This run uses the ASAP7 PDK with modified .lib files. The gates' delay, capacitance and power values were changed, so the results differ from those of the original ASAP7. The other PDK files (.lef, .gds, wire RC) are unchanged.

--- config.mk ---
export PLATFORM = asap7
export DESIGN_NAME = alu_issue_unit
export DESIGN_NICKNAME = d
export VERILOG_FILES = /design/src/rtl/alu_pkg.sv /design/src/rtl/issue_regfile.sv /design/src/rtl/alu_issue_unit.sv
export SDC_FILE = /design/constraint.sdc
export NUM_CORES = 2
export LEC_CHECK = 0
export BUFFER_PORTS_ARGS = -buffer_cell BUFx4_ASAP7_75t_R
export CAP_MARGIN = 20
export CORE_ASPECT_RATIO = 1.1
export CORE_MARGIN = 1
export CORE_UTILIZATION = 45
export CORNER = WC
export CTS_BUF_LIST = BUFx4_ASAP7_75t_R BUFx8_ASAP7_75t_R
export DETAILED_ROUTE_END_ITERATION = 10
export HOLD_SLACK_MARGIN = 6.0
export PLACE_DENSITY = 0.6
export SLEW_MARGIN = 10
export SYNTH_ARGS = -nofsm -noshare
export SYNTH_HDL_FRONTEND = slang
export SYNTH_SLANG_ARGS = --single-unit
export WC_NLDM_LIB_FILES = /design/modified/asap7sc7p5t_AO_RVT_SS_nldm_211120.lib /design/modified/asap7sc7p5t_INVBUF_RVT_SS_nldm_220122.lib /design/modified/asap7sc7p5t_OA_RVT_SS_nldm_211120.lib /design/modified/asap7sc7p5t_SIMPLE_RVT_SS_nldm_211120.lib /design/modified/asap7sc7p5t_SEQ_RVT_SS_nldm_220123.lib
--- constraint.sdc ---
# times in ps, capacitances in fF
create_clock -name Clock -period 1660 [get_ports Clock]
set_clock_uncertainty 15 [all_clocks]
set_input_delay 415 -clock Clock [delete_from_list [all_inputs] [get_ports Clock]]
set_output_delay 415 -clock Clock [all_outputs]
set_load 1 [all_outputs]
--- src/rtl/alu_pkg.sv ---
// Shared opcodes, flag bit positions and FSM encoding for the ALU issue unit.
// The optional EXEC timeout in alu_issue_unit is enabled with ALU_TIMEOUT_EN.
package alu_pkg;

  localparam int unsigned DATA_W  = 32;
  localparam int unsigned OP_W    = 5;
  localparam int unsigned FLAGS_W = 4;

  localparam logic [OP_W-1:0] OP_PASS_A = 5'd0;
  localparam logic [OP_W-1:0] OP_AND    = 5'd1;
  localparam logic [OP_W-1:0] OP_OR     = 5'd2;
  localparam logic [OP_W-1:0] OP_XOR    = 5'd3;
  localparam logic [OP_W-1:0] OP_NOT    = 5'd4;
  localparam logic [OP_W-1:0] OP_SHL    = 5'd5;
  localparam logic [OP_W-1:0] OP_SHR    = 5'd6;
  localparam logic [OP_W-1:0] OP_SRA    = 5'd7;
  localparam logic [OP_W-1:0] OP_ROL    = 5'd8;
  localparam logic [OP_W-1:0] OP_ROR    = 5'd9;
  localparam logic [OP_W-1:0] OP_PASS_B = 5'd10;
  localparam logic [OP_W-1:0] OP_ADD    = 5'd11;
  localparam logic [OP_W-1:0] OP_ADDC   = 5'd12;
  localparam logic [OP_W-1:0] OP_INC    = 5'd13;
  localparam logic [OP_W-1:0] OP_SUB    = 5'd14;
  localparam logic [OP_W-1:0] OP_DEC    = 5'd15;
  localparam logic [OP_W-1:0] OP_NEG    = 5'd16;
  localparam logic [OP_W-1:0] OP_MUL    = 5'd17;
  localparam logic [OP_W-1:0] OP_SLT    = 5'd18;

  localparam logic [OP_W-1:0] OPCODE_MAX = OP_SLT;

  localparam int unsigned FLAG_N = 3;
  localparam int unsigned FLAG_Z = 2;
  localparam int unsigned FLAG_C = 1;
  localparam int unsigned FLAG_V = 0;

  typedef enum logic [1:0] {
    ST_IDLE = 2'd0,
    ST_READ = 2'd1,
    ST_EXEC = 2'd2,
    ST_WB   = 2'd3
  } state_e;

  typedef struct packed {
    logic n;
    logic z;
    logic c;
    logic v;
  } flags_t;

  // Arithmetic opcodes load the full NZCV set; all others only N and Z.
  function automatic logic op_sets_cv(input logic [OP_W-1:0] op);
    return (op >= OP_ADD) && (op <= OP_NEG);
  endfunction

endpackage

--- src/rtl/issue_regfile.sv ---
// Operand register array: two enable-latched read ports, one combinational
// debug port, and two write ports where the priority port wins on conflict.
module issue_regfile
  import alu_pkg::*;
#(
  parameter int unsigned NREGS  = 16,
  parameter int unsigned ADDR_W = $clog2(NREGS)
) (
  input  logic              clk,
  input  logic              rst_n,
  input  logic              rd_en,
  input  logic [ADDR_W-1:0] ra_addr,
  input  logic [ADDR_W-1:0] rb_addr,
  output logic [DATA_W-1:0] ra_data,
  output logic [DATA_W-1:0] rb_data,
  input  logic [ADDR_W-1:0] dbg_addr,
  output logic [DATA_W-1:0] dbg_data_c,
  input  logic              wp_en,
  input  logic [ADDR_W-1:0] wp_addr,
  input  logic [DATA_W-1:0] wp_data,
  input  logic              wl_en,
  input  logic [ADDR_W-1:0] wl_addr,
  input  logic [DATA_W-1:0] wl_data
);

  logic [DATA_W-1:0] regs_q [NREGS];

  // Reads sample pre-edge contents, so a same-edge write is not seen.
  always_ff @(posedge clk or negedge rst_n) begin
    if (!rst_n) begin
      for (int i = 0; i < int'(NREGS); i++) regs_q[i] <= '0;
      ra_data <= '0;
      rb_data <= '0;
    end else begin
      if (rd_en) begin
        ra_data <= regs_q[ra_addr];
        rb_data <= regs_q[rb_addr];
      end
      if (wl_en) regs_q[wl_addr] <= wl_data;
      if (wp_en) regs_q[wp_addr] <= wp_data;
    end
  end

  assign dbg_data_c = regs_q[dbg_addr];

endmodule

--- src/rtl/alu_issue_unit.sv ---
// Single-issue sequencer that reads operands, drives an external ALU and
// writes the result back. Define ALU_TIMEOUT_EN to bound the EXEC wait.
module alu_issue_unit
  import alu_pkg::*;
#(
  parameter int unsigned NREGS          = 16,
  parameter int unsigned TIMEOUT_CYCLES = 8
) (
  input  logic                     Clock,
  input  logic                     Reset_n,
  input  logic                     Instr_valid,
  output logic                     Instr_ready,
  input  logic [4:0]               Instr_opcode,
  input  logic [$clog2(NREGS)-1:0] Instr_rd,
  input  logic [$clog2(NREGS)-1:0] Instr_ra,
  input  logic [$clog2(NREGS)-1:0] Instr_rb,
  input  logic                     Load_en,
  input  logic [$clog2(NREGS)-1:0] Load_addr,
  input  logic [31:0]              Load_data,
  input  logic [$clog2(NREGS)-1:0] Rd_addr,
  output logic [31:0]              Rd_data,
  output logic [4:0]               Alu_selection,
  output logic                     Alu_enable,
  output logic [31:0]              Alu_data_A,
  output logic [31:0]              Alu_data_B,
  input  logic [31:0]              Alu_data_out,
  input  logic                     Alu_signal,
  input  logic                     Alu_overflow,
  input  logic                     Alu_carry_out,
  input  logic                     Alu_zero,
  input  logic                     Alu_ready,
  output logic [3:0]               Flags,
  output logic                     Done,
  output logic                     Illegal,
  output logic                     Error
);

  localparam int unsigned ADDR_W = $clog2(NREGS);

  if (TIMEOUT_CYCLES < 1) begin : g_bad_timeout
    $error("alu_issue_unit: TIMEOUT_CYCLES must be at least 1");
  end

  state_e              state_q, state_d;
  logic [OP_W-1:0]     op_q, alu_sel_q;
  logic [ADDR_W-1:0]   rd_q, ra_q, rb_q;
  logic                bad_op_q;
  logic [DATA_W-1:0]   result_q;
  flags_t              alu_flags_q;
  logic [FLAGS_W-1:0]  flags_q;
  logic                instr_ready_q, alu_en_q, done_q, illegal_q;
  logic                accept_c, rd_en_c, capture_c, wb_we_c, tmo_hit_c;
  logic                timeout_q;

  assign accept_c = Instr_valid && instr_ready_q;
  assign wb_we_c  = (state_q == ST_WB) && !bad_op_q && !timeout_q;

  always_ff @(posedge Clock or negedge Reset_n) begin
    if (!Reset_n) state_q <= ST_IDLE;
    else          state_q <= state_d;
  end

  always_comb begin
    state_d   = state_q;
    rd_en_c   = 1'b0;
    capture_c = 1'b0;
    case (state_q)
      ST_IDLE: if (accept_c) state_d = ST_READ;
      ST_READ: begin
        rd_en_c = !bad_op_q;
        state_d = bad_op_q ? ST_WB : ST_EXEC;
      end
      ST_EXEC: begin
        if (Alu_ready) begin
          capture_c = 1'b1;
          state_d   = ST_WB;
        end else if (tmo_hit_c) begin
          state_d = ST_WB;
        end
      end
      ST_WB:   state_d = ST_IDLE;
      default: state_d = ST_IDLE;
    endcase
  end

  // Handshake/status outputs are registered from the next state.
  always_ff @(posedge Clock or negedge Reset_n) begin
    if (!Reset_n) begin
      instr_ready_q <= 1'b1;
      alu_en_q      <= 1'b0;
      done_q        <= 1'b0;
      illegal_q     <= 1'b0;
      op_q          <= '0;
      alu_sel_q     <= '0;
      rd_q          <= '0;
      ra_q          <= '0;
      rb_q          <= '0;
      bad_op_q      <= 1'b0;
      result_q      <= '0;
      alu_flags_q   <= '0;
      flags_q       <= '0;
    end else begin
      instr_ready_q <= (state_d == ST_IDLE);
      alu_en_q      <= (state_d == ST_EXEC);
      done_q        <= (state_d == ST_WB);
      illegal_q     <= (state_d == ST_WB) && bad_op_q;
      if (accept_c) begin
        op_q     <= Instr_opcode;
        rd_q     <= Instr_rd;
        ra_q     <= Instr_ra;
        rb_q     <= Instr_rb;
        bad_op_q <= (Instr_opcode > OPCODE_MAX);
      end
      if (rd_en_c) alu_sel_q <= op_q;
      if (capture_c) begin
        result_q    <= Alu_data_out;
        alu_flags_q <= '{n: Alu_signal, z: Alu_zero, c: Alu_carry_out, v: Alu_overflow};
      end
      if (wb_we_c) begin
        flags_q[FLAG_N] <= alu_flags_q.n;
        flags_q[FLAG_Z] <= alu_flags_q.z;
        if (op_sets_cv(op_q)) begin
          flags_q[FLAG_C] <= alu_flags_q.c;
          flags_q[FLAG_V] <= alu_flags_q.v;
        end
      end
    end
  end

`ifdef ALU_TIMEOUT_EN
  localparam int unsigned CNT_W = $clog2(TIMEOUT_CYCLES + 1);

  logic [CNT_W-1:0] tmo_cnt_q;
  logic             error_q;

  // Counter holds the number of EXEC cycles already spent on this instruction.
  assign tmo_hit_c = (state_q == ST_EXEC) && !Alu_ready &&
                     (tmo_cnt_q == CNT_W'(TIMEOUT_CYCLES - 1));

  always_ff @(posedge Clock or negedge Reset_n) begin
    if (!Reset_n) begin
      tmo_cnt_q <= '0;
      timeout_q <= 1'b0;
      error_q   <= 1'b0;
    end else begin
      tmo_cnt_q <= (state_q == ST_EXEC) ? tmo_cnt_q + CNT_W'(1) : '0;
      error_q   <= tmo_hit_c;
      if (accept_c)       timeout_q <= 1'b0;
      else if (tmo_hit_c) timeout_q <= 1'b1;
    end
  end

  assign Error = error_q;
`else
  assign tmo_hit_c = 1'b0;
  assign timeout_q = 1'b0;
  assign Error     = 1'b0;
`endif

  issue_regfile #(
    .NREGS  (NREGS),
    .ADDR_W (ADDR_W)
  ) u_regfile (
    .clk        (Clock),
    .rst_n      (Reset_n),
    .rd_en      (rd_en_c),
    .ra_addr    (ra_q),
    .rb_addr    (rb_q),
    .ra_data    (Alu_data_A),
    .rb_data    (Alu_data_B),
    .dbg_addr   (Rd_addr),
    .dbg_data_c (Rd_data),
    .wp_en      (wb_we_c),
    .wp_addr    (rd_q),
    .wp_data    (result_q),
    .wl_en      (Load_en),
    .wl_addr    (Load_addr),
    .wl_data    (Load_data)
  );

  assign Instr_ready   = instr_ready_q;
  assign Alu_enable    = alu_en_q;
  assign Alu_selection = alu_sel_q;
  assign Flags         = flags_q;
  assign Done          = done_q;
  assign Illegal       = illegal_q;

endmodule

--- asap7_excerpts/config.mk ---
# Excerpt of asap7/config.mk
# The design's config.mk overrides what is set with ?=.
export DONT_USE_CELLS          = *x1p*_ASAP7* *xp*_ASAP7*
export DONT_USE_CELLS          += SDF* ICG*
export PLACE_DENSITY ?= 0.60
export MIN_ROUTING_LAYER       ?= M2
export MIN_CLK_ROUTING_LAYER   ?= M4
export MAX_ROUTING_LAYER       ?= M7
--- asap7_excerpts/tech.lef ---
# Excerpt of asap7/lef/asap7_tech_1x_201209.lef
LAYER M2
  TYPE ROUTING ;
  DIRECTION HORIZONTAL ;
  WIDTH 0.018 ;
  PITCH 0.045 0.036 ;
END M2
LAYER M3
  TYPE ROUTING ;
  DIRECTION VERTICAL ;
  PITCH 0.036 ;
  WIDTH 0.018 ;
END M3
LAYER M4
  TYPE ROUTING ;
  DIRECTION HORIZONTAL ;
  PITCH 0.048 ;
  WIDTH 0.024 ;
END M4
LAYER M5
  TYPE ROUTING ;
  DIRECTION VERTICAL ;
  PITCH 0.048 ;
  WIDTH 0.024 ;
END M5
LAYER M6
  TYPE ROUTING ;
  DIRECTION HORIZONTAL ;
  PITCH 0.064 ;
  WIDTH 0.032 ;
END M6
LAYER M7
  TYPE ROUTING ;
  DIRECTION VERTICAL ;
  PITCH 0.064 ;
  WIDTH 0.032 ;
  TYPE ROUTING ;
  DIRECTION VERTICAL ;
END M7
# Excerpt of asap7/lef/asap7sc7p5t_28_R_1x_220121a.lef
SITE asap7sc7p5t
  CLASS CORE ;
  SIZE 0.054 BY 0.270 ;
END asap7sc7p5t
--- asap7_excerpts/setRC.tcl ---
# Excerpt of asap7/setRC.tcl
# kohm/um and fF/um, for estimates until the routed wires are extracted.
set_layer_rc -layer M2 -resistance 4.62311E-02 -capacitance 1.84542E-01
set_layer_rc -layer M3 -resistance 3.63251E-02 -capacitance 1.53955E-01
set_layer_rc -layer M4 -resistance 2.03083E-02 -capacitance 1.89434E-01
set_layer_rc -layer M5 -resistance 1.93005E-02 -capacitance 1.71593E-01
set_layer_rc -layer M6 -resistance 1.18619E-02 -capacitance 1.76146E-01
set_layer_rc -layer M7 -resistance 1.25311E-02 -capacitance 1.47030E-01
set_wire_rc -signal -resistance 3.23151E-02 -capacitance 1.73323E-01
set_wire_rc -clock -resistance 5.13971E-02 -capacitance 1.44549E-01
--- asap7_excerpts/modified/cells.lib ---
/* modified .lib (not the original values) */
/* An excerpt, not the whole library; the values are the modified ones that the flow read. It holds,
   for a selection of cell families, the type with the most total area after synthesis. Some cells
   of the worst setup path after layout are included. Delay tables are given for some arcs of that
   path, cut to the rows and columns near its slews and loads. Where several tables fit an arc's
   edges, the slowest sets its delay; tables that set no delay on this path are left out. Further
   tables are examples, with their first few index points only. All files have the units and
   conditions of the first. Everything else is left out. */
/* /design/modified/asap7sc7p5t_AO_RVT_SS_nldm_211120.lib (modified) */
library (asap7sc7p5t_AO_RVT_SS_nldm_211120) {
  delay_model : table_lookup;
  capacitive_load_unit (1,ff);
  leakage_power_unit : "1pW";
  time_unit : "1ps";
  voltage_unit : "1V";
  nom_voltage : 0.63;
  lu_table_template (delay_template_7x7_x1) {
    variable_1 : input_net_transition;
    variable_2 : total_output_net_capacitance;
  }
  cell (AO21x1_ASAP7_75t_R) {
    area : 0.08748;
    pin (Y) {
      direction : output;
      function : "(A1 * A2) + (B)";
      timing () {
        related_pin : "B";
        timing_sense : positive_unate;
        timing_type : combinational;
        when : "(!A1 * A2)";
        cell_fall (delay_template_7x7_x1) {
          index_1 ("5, 10, 20");
          index_2 ("1.44, 2.88, 5.76");
          values ( \
            "27.6649, 33.774, 44.9292", \
            "28.6271, 34.7361, 45.8952", \
            "30.441, 36.5501, 47.7104" \
          );
        }
      }
    }
    pin (A1) {
      direction : input;
      capacitance : 0.699728;
      rise_capacitance : 0.699728;
      fall_capacitance : 0.689602;
    }
    pin (A2) {
      direction : input;
      capacitance : 0.718423;
      rise_capacitance : 0.718099;
      fall_capacitance : 0.718423;
    }
    pin (B) {
      direction : input;
      capacitance : 0.719632;
      rise_capacitance : 0.714464;
      fall_capacitance : 0.719632;
    }
  }
  cell (AOI21x1_ASAP7_75t_R) {
    area : 0.11664;
    leakage_power () {
      value : 994.824;
    }
    pin (Y) {
      direction : output;
      function : "(!A1 * !B) + (!A2 * !B)";
    }
    pin (A1) {
      direction : input;
      capacitance : 1.40005;
      rise_capacitance : 1.3883;
      fall_capacitance : 1.40005;
    }
    pin (A2) {
      direction : input;
      capacitance : 1.20408;
      rise_capacitance : 1.20408;
      fall_capacitance : 1.20102;
    }
    pin (B) {
      direction : input;
      capacitance : 1.45024;
      rise_capacitance : 1.45024;
      fall_capacitance : 1.44737;
    }
  }
}
/* /design/modified/asap7sc7p5t_INVBUF_RVT_SS_nldm_220122.lib (modified) */
library (asap7sc7p5t_INVBUF_RVT_SS_nldm_211120) {
  lu_table_template (delay_template_7x7_x1) {
    variable_1 : input_net_transition;
    variable_2 : total_output_net_capacitance;
  }
  cell (BUFx2_ASAP7_75t_R) {
    area : 0.0729;
    leakage_power () {
      value : 1056.1;
    }
    pin (Y) {
      direction : output;
      function : "A";
    }
    pin (A) {
      direction : input;
      capacitance : 0.673645;
      rise_capacitance : 0.673645;
      fall_capacitance : 0.673479;
    }
  }
  cell (BUFx4_ASAP7_75t_R) {
    area : 0.10206;
    pin (Y) {
      direction : output;
      function : "A";
      timing () {
        related_pin : "A";
        timing_sense : positive_unate;
        timing_type : combinational;
        cell_fall (delay_template_7x7_x1) {
          index_1 ("20, 40, 80");
          index_2 ("2.88, 5.76, 11.52");
          values ( \
            "47.9879, 53.9369, 63.5581", \
            "55.9773, 61.8632, 71.4819", \
            "70.8489, 76.8399, 86.4578" \
          );
        }
      }
    }
    pin (A) {
      direction : input;
      capacitance : 0.680142;
      rise_capacitance : 0.680142;
      fall_capacitance : 0.679145;
    }
  }
  cell (INVx1_ASAP7_75t_R) {
    area : 0.04374;
    leakage_power () {
      value : 374.794;
    }
    pin (Y) {
      direction : output;
      function : "!A";
    }
    pin (A) {
      direction : input;
      capacitance : 0.746608;
      rise_capacitance : 0.746608;
      fall_capacitance : 0.745764;
    }
  }
  cell (INVx3_ASAP7_75t_R) {
    area : 0.0729;
    pin (Y) {
      direction : output;
      function : "!A";
      timing () {
        related_pin : "A";
        timing_sense : negative_unate;
        timing_type : combinational;
        cell_fall (delay_template_7x7_x1) {
          index_1 ("80, 160");
          index_2 ("46.08, 92.16");
          values ( \
            "92.5317, 156.306", \
            "119.389, 182.839" \
          );
        }
      }
    }
    pin (A) {
      direction : input;
      capacitance : 2.1184;
      rise_capacitance : 2.1184;
      fall_capacitance : 2.11534;
    }
  }
}
/* /design/modified/asap7sc7p5t_OA_RVT_SS_nldm_211120.lib (modified) */
library (asap7sc7p5t_OA_RVT_SS_nldm_211120) {
  lu_table_template (delay_template_7x7_x1) {
    variable_1 : input_net_transition;
    variable_2 : total_output_net_capacitance;
  }
  power_lut_template (power_template_7x7_x1) {
    variable_1 : input_transition_time;
    variable_2 : total_output_net_capacitance;
  }
  cell (OA211x2_ASAP7_75t_R) {
    area : 0.11664;
    leakage_power () {
      value : 1301.94;
    }
    pin (Y) {
      direction : output;
      function : "(A1 * B * C) + (A2 * B * C)";
      timing () {
        related_pin : "B";
        timing_sense : positive_unate;
        timing_type : combinational;
        when : "(A1 * A2 * C)";
        cell_fall (delay_template_7x7_x1) {
          index_1 ("40, 80, 160");
          index_2 ("1.44, 2.88");
          values ( \
            "49.7388, 54.5271", \
            "61.4438, 66.1056", \
            "81.2696, 86.3986" \
          );
        }
      }
      internal_power () {
        related_pin : "C";
        when : "(!A1 * A2 * B)";
        rise_power (power_template_7x7_x1) {
          index_1 ("5, 10");
          index_2 ("1.44, 2.88, 5.76");
          values ( \
            "0.105269, 0.108028, 0.11195", \
            "0.104774, 0.107541, 0.111499" \
          );
        }
      }
    }
    pin (A1) {
      direction : input;
      capacitance : 0.565647;
      rise_capacitance : 0.562567;
      fall_capacitance : 0.565647;
    }
    pin (A2) {
      direction : input;
      capacitance : 0.601754;
      rise_capacitance : 0.601754;
      fall_capacitance : 0.601191;
    }
    pin (B) {
      direction : input;
      capacitance : 0.456178;
      rise_capacitance : 0.456178;
      fall_capacitance : 0.449919;
    }
    pin (C) {
      direction : input;
      capacitance : 0.468945;
      rise_capacitance : 0.468945;
      fall_capacitance : 0.460336;
    }
  }
}
/* /design/modified/asap7sc7p5t_SIMPLE_RVT_SS_nldm_211120.lib (modified) */
library (asap7sc7p5t_SIMPLE_RVT_SS_nldm_211120) {
  lu_table_template (delay_template_7x7_x1) {
    variable_1 : input_net_transition;
    variable_2 : total_output_net_capacitance;
  }
  power_lut_template (power_template_7x7_x1) {
    variable_1 : input_transition_time;
    variable_2 : total_output_net_capacitance;
  }
  cell (AND3x1_ASAP7_75t_R) {
    area : 0.08748;
    leakage_power () {
      value : 919.758;
    }
    pin (Y) {
      direction : output;
      function : "(A * B * C)";
      timing () {
        related_pin : "C";
        timing_sense : positive_unate;
        timing_type : combinational;
        cell_fall (delay_template_7x7_x1) {
          index_1 ("10, 20, 40");
          index_2 ("0.72, 1.44");
          values ( \
            "19.8499, 23.2275", \
            "22.873, 26.2457", \
            "28.2917, 31.6901" \
          );
        }
      }
    }
    pin (A) {
      direction : input;
      capacitance : 0.823002;
      rise_capacitance : 0.820569;
      fall_capacitance : 0.823002;
    }
    pin (B) {
      direction : input;
      capacitance : 0.766699;
      rise_capacitance : 0.766699;
      fall_capacitance : 0.752976;
    }
    pin (C) {
      direction : input;
      capacitance : 0.765514;
      rise_capacitance : 0.765514;
      fall_capacitance : 0.749139;
    }
  }
  cell (NAND2x1_ASAP7_75t_R) {
    area : 0.08748;
    leakage_power () {
      value : 622.139;
    }
    pin (Y) {
      direction : output;
      function : "(!A) + (!B)";
      timing () {
        related_pin : "A";
        timing_sense : negative_unate;
        timing_type : combinational;
        cell_rise (delay_template_7x7_x1) {
          index_1 ("5, 10");
          index_2 ("0.72, 1.44");
          values ( \
            "13.8885, 18.2924", \
            "15.414, 19.8557" \
          );
        }
      }
      internal_power () {
        related_pin : "B";
        rise_power (power_template_7x7_x1) {
          index_1 ("5, 10, 20");
          index_2 ("0.72, 1.44, 2.88");
          values ( \
            "0.188897, 0.194806, 0.199104", \
            "0.181139, 0.188538, 0.193662", \
            "0.175115, 0.179106, 0.186576" \
          );
        }
      }
    }
    pin (A) {
      direction : input;
      capacitance : 0.952646;
      rise_capacitance : 0.952646;
      fall_capacitance : 0.919193;
    }
    pin (B) {
      direction : input;
      capacitance : 0.952177;
      rise_capacitance : 0.952083;
      fall_capacitance : 0.952177;
    }
  }
  cell (NOR2x1_ASAP7_75t_R) {
    area : 0.08748;
    leakage_power () {
      value : 1447.21;
    }
    pin (Y) {
      direction : output;
      function : "(!A * !B)";
      timing () {
        related_pin : "A";
        timing_sense : negative_unate;
        timing_type : combinational;
        cell_rise (delay_template_7x7_x1) {
          index_1 ("5, 10, 20");
          index_2 ("0.72, 1.44");
          values ( \
            "13.9447, 18.5948", \
            "15.5768, 20.2614", \
            "18.4022, 23.1218" \
          );
        }
      }
    }
    pin (A) {
      direction : input;
      capacitance : 1.03423;
      rise_capacitance : 1.0044;
      fall_capacitance : 1.03423;
    }
    pin (B) {
      direction : input;
      capacitance : 1.05122;
      rise_capacitance : 1.05122;
      fall_capacitance : 1.04932;
    }
  }
  cell (OR3x1_ASAP7_75t_R) {
    area : 0.08748;
    leakage_power () {
      value : 793.148;
    }
    pin (Y) {
      direction : output;
      function : "(A) + (B) + (C)";
      timing () {
        related_pin : "C";
        timing_sense : positive_unate;
        timing_type : combinational;
        cell_fall (delay_template_7x7_x1) {
          index_1 ("10, 20, 40");
          index_2 ("0.72, 1.44, 2.88");
          values ( \
            "51.3685, 57.7827, 68.279", \
            "53.6962, 60.1005, 70.5735", \
            "57.9553, 64.352, 74.7893" \
          );
        }
      }
    }
    pin (A) {
      direction : input;
      capacitance : 0.7359;
      rise_capacitance : 0.7359;
      fall_capacitance : 0.734908;
    }
    pin (B) {
      direction : input;
      capacitance : 0.68461;
      rise_capacitance : 0.675774;
      fall_capacitance : 0.68461;
    }
    pin (C) {
      direction : input;
      capacitance : 0.685308;
      rise_capacitance : 0.673337;
      fall_capacitance : 0.685308;
    }
  }
  cell (TIEHIx1_ASAP7_75t_R) {
    area : 0.04374;
    leakage_power () {
      value : 1.08338;
    }
    pin (H) {
      direction : output;
      function : "1";
    }
  }
  cell (XOR2x2_ASAP7_75t_R) {
    area : 0.16038;
    leakage_power () {
      value : 2369.9;
    }
    pin (Y) {
      direction : output;
      function : "(A * !B) + (!A * B)";
      timing () {
        related_pin : "A";
        timing_sense : positive_unate;
        timing_type : combinational;
        when : "!B";
        cell_rise (delay_template_7x7_x1) {
          index_1 ("5, 10");
          index_2 ("1.44, 2.88, 5.76");
          values ( \
            "28.509, 33.7784, 42.8577", \
            "29.7661, 35.0243, 44.0971" \
          );
        }
      }
    }
    pin (A) {
      direction : input;
      capacitance : 1.09296;
      rise_capacitance : 1.01072;
      fall_capacitance : 1.09296;
    }
    pin (B) {
      direction : input;
      capacitance : 1.16249;
      rise_capacitance : 1.16249;
      fall_capacitance : 1.15217;
    }
  }
}
/* /design/modified/asap7sc7p5t_SEQ_RVT_SS_nldm_220123.lib (modified) */
library (asap7sc7p5t_SEQ_RVT_SS_nldm_220123) {
  lu_table_template (delay_template_7x7) {
    variable_1 : input_net_transition;
    variable_2 : total_output_net_capacitance;
  }
  power_lut_template (passive_power_template_7x1) {
    variable_1 : input_transition_time;
  }
  cell (DFFASRHQNx1_ASAP7_75t_R) {
    area : 0.37908;
    leakage_power () {
      value : 2923.2;
    }
    pin (QN) {
      direction : output;
      function : "IQN";
      timing () {
        related_pin : "CLK";
        timing_sense : non_unate;
        timing_type : rising_edge;
        cell_rise (delay_template_7x7) {
          index_1 ("5, 10");
          index_2 ("0.72, 1.44");
          values ( \
            "87.4769, 96.9086", \
            "89.6136, 99.0624" \
          );
        }
      }
    }
    pin (CLK) {
      direction : input;
      capacitance : 0.47738;
      rise_capacitance : 0.47738;
      fall_capacitance : 0.476736;
      internal_power () {
        when : "(!D * !RESETN * !SETN * !QN)";
        rise_power (passive_power_template_7x1) {
          index_1 ("5, 10, 20");
          values ( \
            "0.184673, 0.183306, 0.181139" \
          );
        }
      }
    }
    pin (D) {
      direction : input;
      capacitance : 0.580592;
      rise_capacitance : 0.580592;
      fall_capacitance : 0.573862;
    }
    pin (RESETN) {
      direction : input;
      capacitance : 0.774428;
      rise_capacitance : 0.774428;
      fall_capacitance : 0.771173;
    }
    pin (SETN) {
      direction : input;
      capacitance : 1.12905;
      rise_capacitance : 1.12905;
      fall_capacitance : 1.12849;
    }
    ff (IQN,IQNN) {
      clear : "!SETN";
      clocked_on : "CLK";
      next_state : "!D";
      preset : "!RESETN";
    }
  }
}
Results with the modified .lib:
# Word level (Yosys, flattened, before mapping)

Cells that the tools add are included.

Bits in registers: 645
Bits of input ports: 98

Bitwise gates (word level): 5
Reduce and logical (&&, ||, !) cells: 10
Muxes and demuxes: 24
Eq/ne operators: 5
Magnitude comparators: 10

Operators with widths:

| kind                                                       | count |
|---|---|
| bitwise mux 512 bit                                        | 2 |
| two-way mux 512 bit                                        | 2 |
| binary-select mux 32 bit (select 4 bit)                    | 3 |
| demux 32 bit (select 4 bit)                                | 2 |
| two-way mux 32 bit                                         | 8 |
| >= comparator 5 bit, second input constant                 | 5 |
| inverter 4 -> 5 bit                                        | 5 |
| less-than comparator 5 x 1 -> 1 bit, second input constant | 2 |
| equality test 2 bit, second input constant                 | 4 |
| case mux 2 bit (4 select lines)                            | 1 |
| logical AND 1 bit                                          | 6 |
| >= comparator 5 x 4 -> 1 bit, second input constant        | 1 |
| greater-than comparator 5 bit, second input constant       | 1 |
| <= comparator 5 bit, second input constant                 | 1 |
| zero test 2 bit                                            | 2 |
| two-way mux 1 bit                                          | 4 |
| two-way mux 2 bit                                          | 2 |
| equality test 2 x 1 -> 1 bit, second input constant        | 1 |
| AND reduction 2 bit                                        | 1 |
| zero test 1 bit                                            | 1 |

# Longest topological paths before layout

Depth in word-level cells: 9
Gate-level depth with buffers: 8
Depth with buffers taken out: 6

# Modules after synthesis

From an unflattened synthesis, not the netlist that was laid out.

Cell total of the unflattened synthesis: 5532
Area, all modules: 712.116 µm²

Modules (own cells, without submodules):

| module         | seq. area each (µm²) | area each (µm²) | times used | cells an instance |
|---|---|---|---|---|
| issue_regfile  | 218.350              | 666.510         | 1          | 5233 |
| alu_issue_unit | 26.157               | 45.606          | 1          | 299 |

# Worst setup path before layout

OpenSTA, ideal clock, no wires.

Path type: input-to-output
Start: input port Rd_addr[0]
End: output port Rd_data[17]
Data arrival time: 727.1 ps
Setup slack: 502.9 ps
Cell stages on the path: 8
Path through: BUFx3 -> BUFx3 -> BUFx2 -> NAND2x1 -> OA211x2 -> OR3x1 -> OA21x2 -> AO21x1

Word-level cells in the longest chain between the ends: 4

Ends and longest elaborated chain:

| item                                                   | line                 | RTL |
|---|---|---|
| from (decl)                                            | alu_issue_unit.sv:20 | `input logic [$clog2(NREGS)-1:0] Rd_addr,` |
| inverter 4 -> 5 bit (not written as such)              | issue_regfile.sv:44  | `assign dbg_data_c = regs_q[dbg_addr];` |
| binary-select mux 32 bit (select 4 bit)                | issue_regfile.sv:44  |  |
| two-way mux 32 bit (not written as such) (2 in series) | issue_regfile.sv:44  |  |
| to (decl)                                              | alu_issue_unit.sv:21 | `output logic [31:0] Rd_data,` |

Every way passes these cells. The select of a mux whose other input is x is not followed.

# Worst setup path in the final report

Start: input port Rd_addr[1]
End: output port Rd_data[22]

Same word-level chain as after synthesis.

# Cells and area after synthesis, for the excerpt's cell types

Cells by type:

| cell type        | count | area (µm²) |
|---|---|---|
| DFFASRHQNx1      | 645   | 244.507 |
| OA211x2          | 1181  | 137.752 |
| NAND2x1          | 1233  | 107.863 |
| AOI21x1          | 510   | 59.486 |
| BUFx2            | 477   | 34.773 |
| AO21x1           | 354   | 30.968 |
| INVx1            | 461   | 20.164 |
| NOR2x1           | 162   | 14.172 |
| OR3x1            | 121   | 10.585 |
| AND3x1           | 50    | 4.374 |
| XOR2x2           | 1     | 0.160 |
| TIEHIx1          | 1     | 0.044 |
| other types (17) | 416   | 45.592 |
| all cells        | 5612  | 710.440 |

# Worst setup path after layout, arc by arc

Extracted parasitics: loads include the wires, and delays are computed at the effective capacitance, not at the whole load.

Path type: input-to-output
Input arrival: 415.0 ps

Arc by arc:

| cell type | timing arc | transitions  | wire delay to the input (ps) | input transition (ps) | load capacitance (fF) | cell delay (ps) |
|---|---|---|---|---|---|---|
| BUFx10    | A to Y     | rise to rise | 0.1                          | 0.4                   | 38.56                 | 43.4 |
| BUFx24    | A to Y     | rise to rise | 16.7                         | 92.6                  | 52.95                 | 66.7 |
| INVx3     | A to Y     | rise to fall | 21.6                         | 90.0                  | 52.03                 | 90.9 |
| BUFx2     | A to Y     | fall to fall | 31.1                         | 198.4                 | 19.39                 | 121.6 |
| OA211x2   | B to Y     | fall to fall | 4.9                          | 126.8                 | 0.80                  | 70.9 |
| OR3x1     | C to Y     | fall to fall | 0.1                          | 19.4                  | 0.95                  | 55.6 |
| AND3x1    | C to Y     | fall to fall | 0.1                          | 28.9                  | 0.79                  | 25.6 |
| AO21x1    | B to Y     | fall to fall | 0.1                          | 14.3                  | 2.99                  | 35.4 |
| BUFx4     | A to Y     | fall to fall | 1.2                          | 32.7                  | 1.37                  | 49.9 |

Data arrival time: 1050.9 ps
Data required time: 1230.0 ps
Setup slack: 179.1 ps

Results with the modified .lib:
==> results.yml <==
status:
  outcome: "finished, violations left"
  violations: "max-slew violations"
drt:
  top_layer: "M6"
  drtPass1Iterations: 4
  routedWlPerCell_microns: 3.914
  routed_via_density: 9.387
  wl_m3_microns: 11790
  wl_m2_microns: 8714
  ant_nets: 0
  routed_wl_microns: 25360
  drcViolationCount: 0
  via_count: 60820
  drt_first_iter_violations: 2058
  wl_m4_microns: 4351
logic_synthesis:
  synth_top_cell_area_share_pct: 34.42
  async_reset_ff_share_pct: 100.0
  synth_ff_type: "DFFASRHQNx1"
  synth.area.top_cells: "DFFASRHQNx1 (34%), OA211x2 (19%), NAND2x1 (15%), AOI21x1 (8.4%), BUFx2 (4.9%)"
  synth_warnings: 1
  synth_most_common_cell: "NAND2x1"
  synth_commonest_cells: "NAND2x1 (1233), OA211x2 (1181), DFFASRHQNx1 (645), AOI21x1 (510), BUFx2 (477)"
  syn_avg_cell_area_sq_um: 0.1266
  synth_largest_area_cell: "DFFASRHQNx1"
  ys_seq_area_share_pct: 34.42
  synth.cell_area_sq_um: 710.4
  syn_inst: 5612
  synth-seq-cells: 645
  synth_cell_types: 29
cts:
  postCtsSetupBuffers: 0
  cts-root-buf: "BUFx8"
  clock_latency_ps: 166
  hold_buffers: 0
  h-tree-depth: 3
  path_clk_slew_ps: 29
  clockBufferDepth: 3
  cts_tree: "built"
  cts_made_buffers: 72
  cts_resized: 0
  clock_sinks: 645
grt:
  grt_pass1_vias: 48993
  grt_max_degree: 104
  grtUsageTotal_pct: 16.89
  grt_overflow: 0
  grt_pass1_wl_microns: 34570
timing:
  setup_violations: 0
  fin_crit_sh_pct: 89.21
  slew_headroom_pct: -2.418
  fin_crit_ps: 1481
  worstMarginPinSlew_ps: 327.7
  fmax_ghz: 0.6753
  hold_viol_final: 0
  rsz0062_at_grt: "false"
  fin_setup_tns_ps: 0
  final_max_slew_viol_count: 31
placed_design:
  portBuffers: 206
  gp_congestion: 0.5965
  dp_hpwl_microns: 14580
  dp.cells: 6347
power_and_ir_drop:
  p_per_area_nw_per_um2: 3317
  p_leak_nw: 4155
  ir_drop_v: 0.002360
setup_path:
  critPathCaptureType: "primary output"
  crit_start: "Rd_addr[1]"
  arrival_ps: 1051
  path_class: "input pin to primary output"
  start_kind: "input pin"
  worst_ep_required_time_ps: 1230
  crit_path_max_fanout: 54
  r2r_start: "rb_q[1]"
hold_path:
  hold_path.class: "register to register"
  hold_path.startpoint: "Alu_selection[3]"
die:
  die_h_microns: 43.67
  core_sq_um: 1574
  die_area_sq_um: 1742
  pin_count: 208
  rows: 154
  initial_core_util_pct: 45.14
  fp.dieW_microns: 39.88
cells_and_area:
  final_cells: 6479
  nets: 6136
  areaGrowthSynthToFinish_pct: 6.093
  diodes: 0
  layout-drive-gt1-share_pct: 29.69
flow_run:
  drv_cap: 0
==> metrics by stage <==
step                instance area (sq um)  setup WS [ps]  hold slack (ps)  total power, mW  util, %
floorplan                           738.6          502.9            93.88            1.954        -
global placement                    734.1          202.3            94.47            2.167    46.64
detailed placement                  734.1          207.6            92.71            2.182    46.64
CTS                                 753.1          206.3            93.78            2.472    47.85
global route                        753.7          185.7            99.12            2.573    47.89
finish                              753.7          179.1            94.11            2.500    47.89
==> path summary, 6_finish.rpt <==
path                       slack, ps  cells past startpoint                    end
setup / recovery                 179                      9            Rd_data[22]
hold / removal                    94                      2       Alu_selection[3]
setup reg to reg                 787                      8   u_regfile.rb_data[1]
hold reg to reg                   94                      2       Alu_selection[3]
max in group asynchronous        987                      3  u_regfile.regs_q[187]
min in group asynchronous        239                      1  u_regfile.regs_q[193]
==> area by class of cell <==
cell class / instances / area [sq um]
Sequential cell: 645 / 244.5
Multi-Input combinational cell: 3866 / 394.3
Tap cell: 386 / 11.26
Fill cell: 8809 / 820.2
Timing Repair Buffer: 342 / 35.87
Clock inverter: 19 / 1.225
Clock buffer: 110 / 17.79
Tie cell: 646 / 28.26
Inverter: 465 / 20.48
==> layer usage <==
layer | track usage, % | up-vias
M2 | 40.67 | 34932
M1 | - | 19784
M5 | 2.338 | 14
M6 | 0 | 0
M3 | 32.72 | 5623
M7 | 0 | -
M4 | 7.348 | 467
==> where the power goes <==
part,leakage [nW],switching (mW),total [mW],internal [mW]
clock,193,0.156,0.296,0.140
sequential,1160,0.230,0.788,0.557
combinational,2800,0.799,1.42,0.615
total,4150,1.18,2.50,1.31
==> cells in the final DEF (no fill, tap or decap), drive strengths merged, types with 12 or more instances in the layout <==
cell,Yosys,layout
AND2,12,12
DFFASRHQN,645,645
OR4,64,64
OR5,36,36
NOR2,162,162
OR2,16,16
NAND2,1233,1233
AND3,51,51
OA211,1181,1181
OR3,121,121
BUF,634,452
OA21,108,108
AO21,354,354
INV,465,484
AOI21,510,510
TIEHI,1,645
==> state kept, by name, indices dropped and copies added, names as in the netlist, 2 cells and up <==
register           flops
u_regfile.regs_q     512
rb_q                   4
state_q                2
Flags                  4
u_regfile.ra_data     32
u_regfile.rb_data     32
result_q              32
op_q                   5
ra_q                   4
Alu_selection          5
rd_q                   4
alu_flags_q            4
==> kinds of logic after synthesis <==
kind of cell	after synthesis	synth area share [%]
other	2	0.01231
AND/OR/NAND/NOR	1709	21.75
AO/OA/AOI/OAI	2156	33.74
buffers and inverters	1099	10.06
XOR/XNOR	1	0.02257
flip-flops	645	34.42
==> critical path, stage by stage <==
cell and delay [ps]:
BUFx10 43, BUFx24 67, INVx3 91, BUFx2 122
OA211x2 71, OR3x1 56, AND3x1 26, AO21x1 35
BUFx4 50
Power figures use the tool's default switching activity.
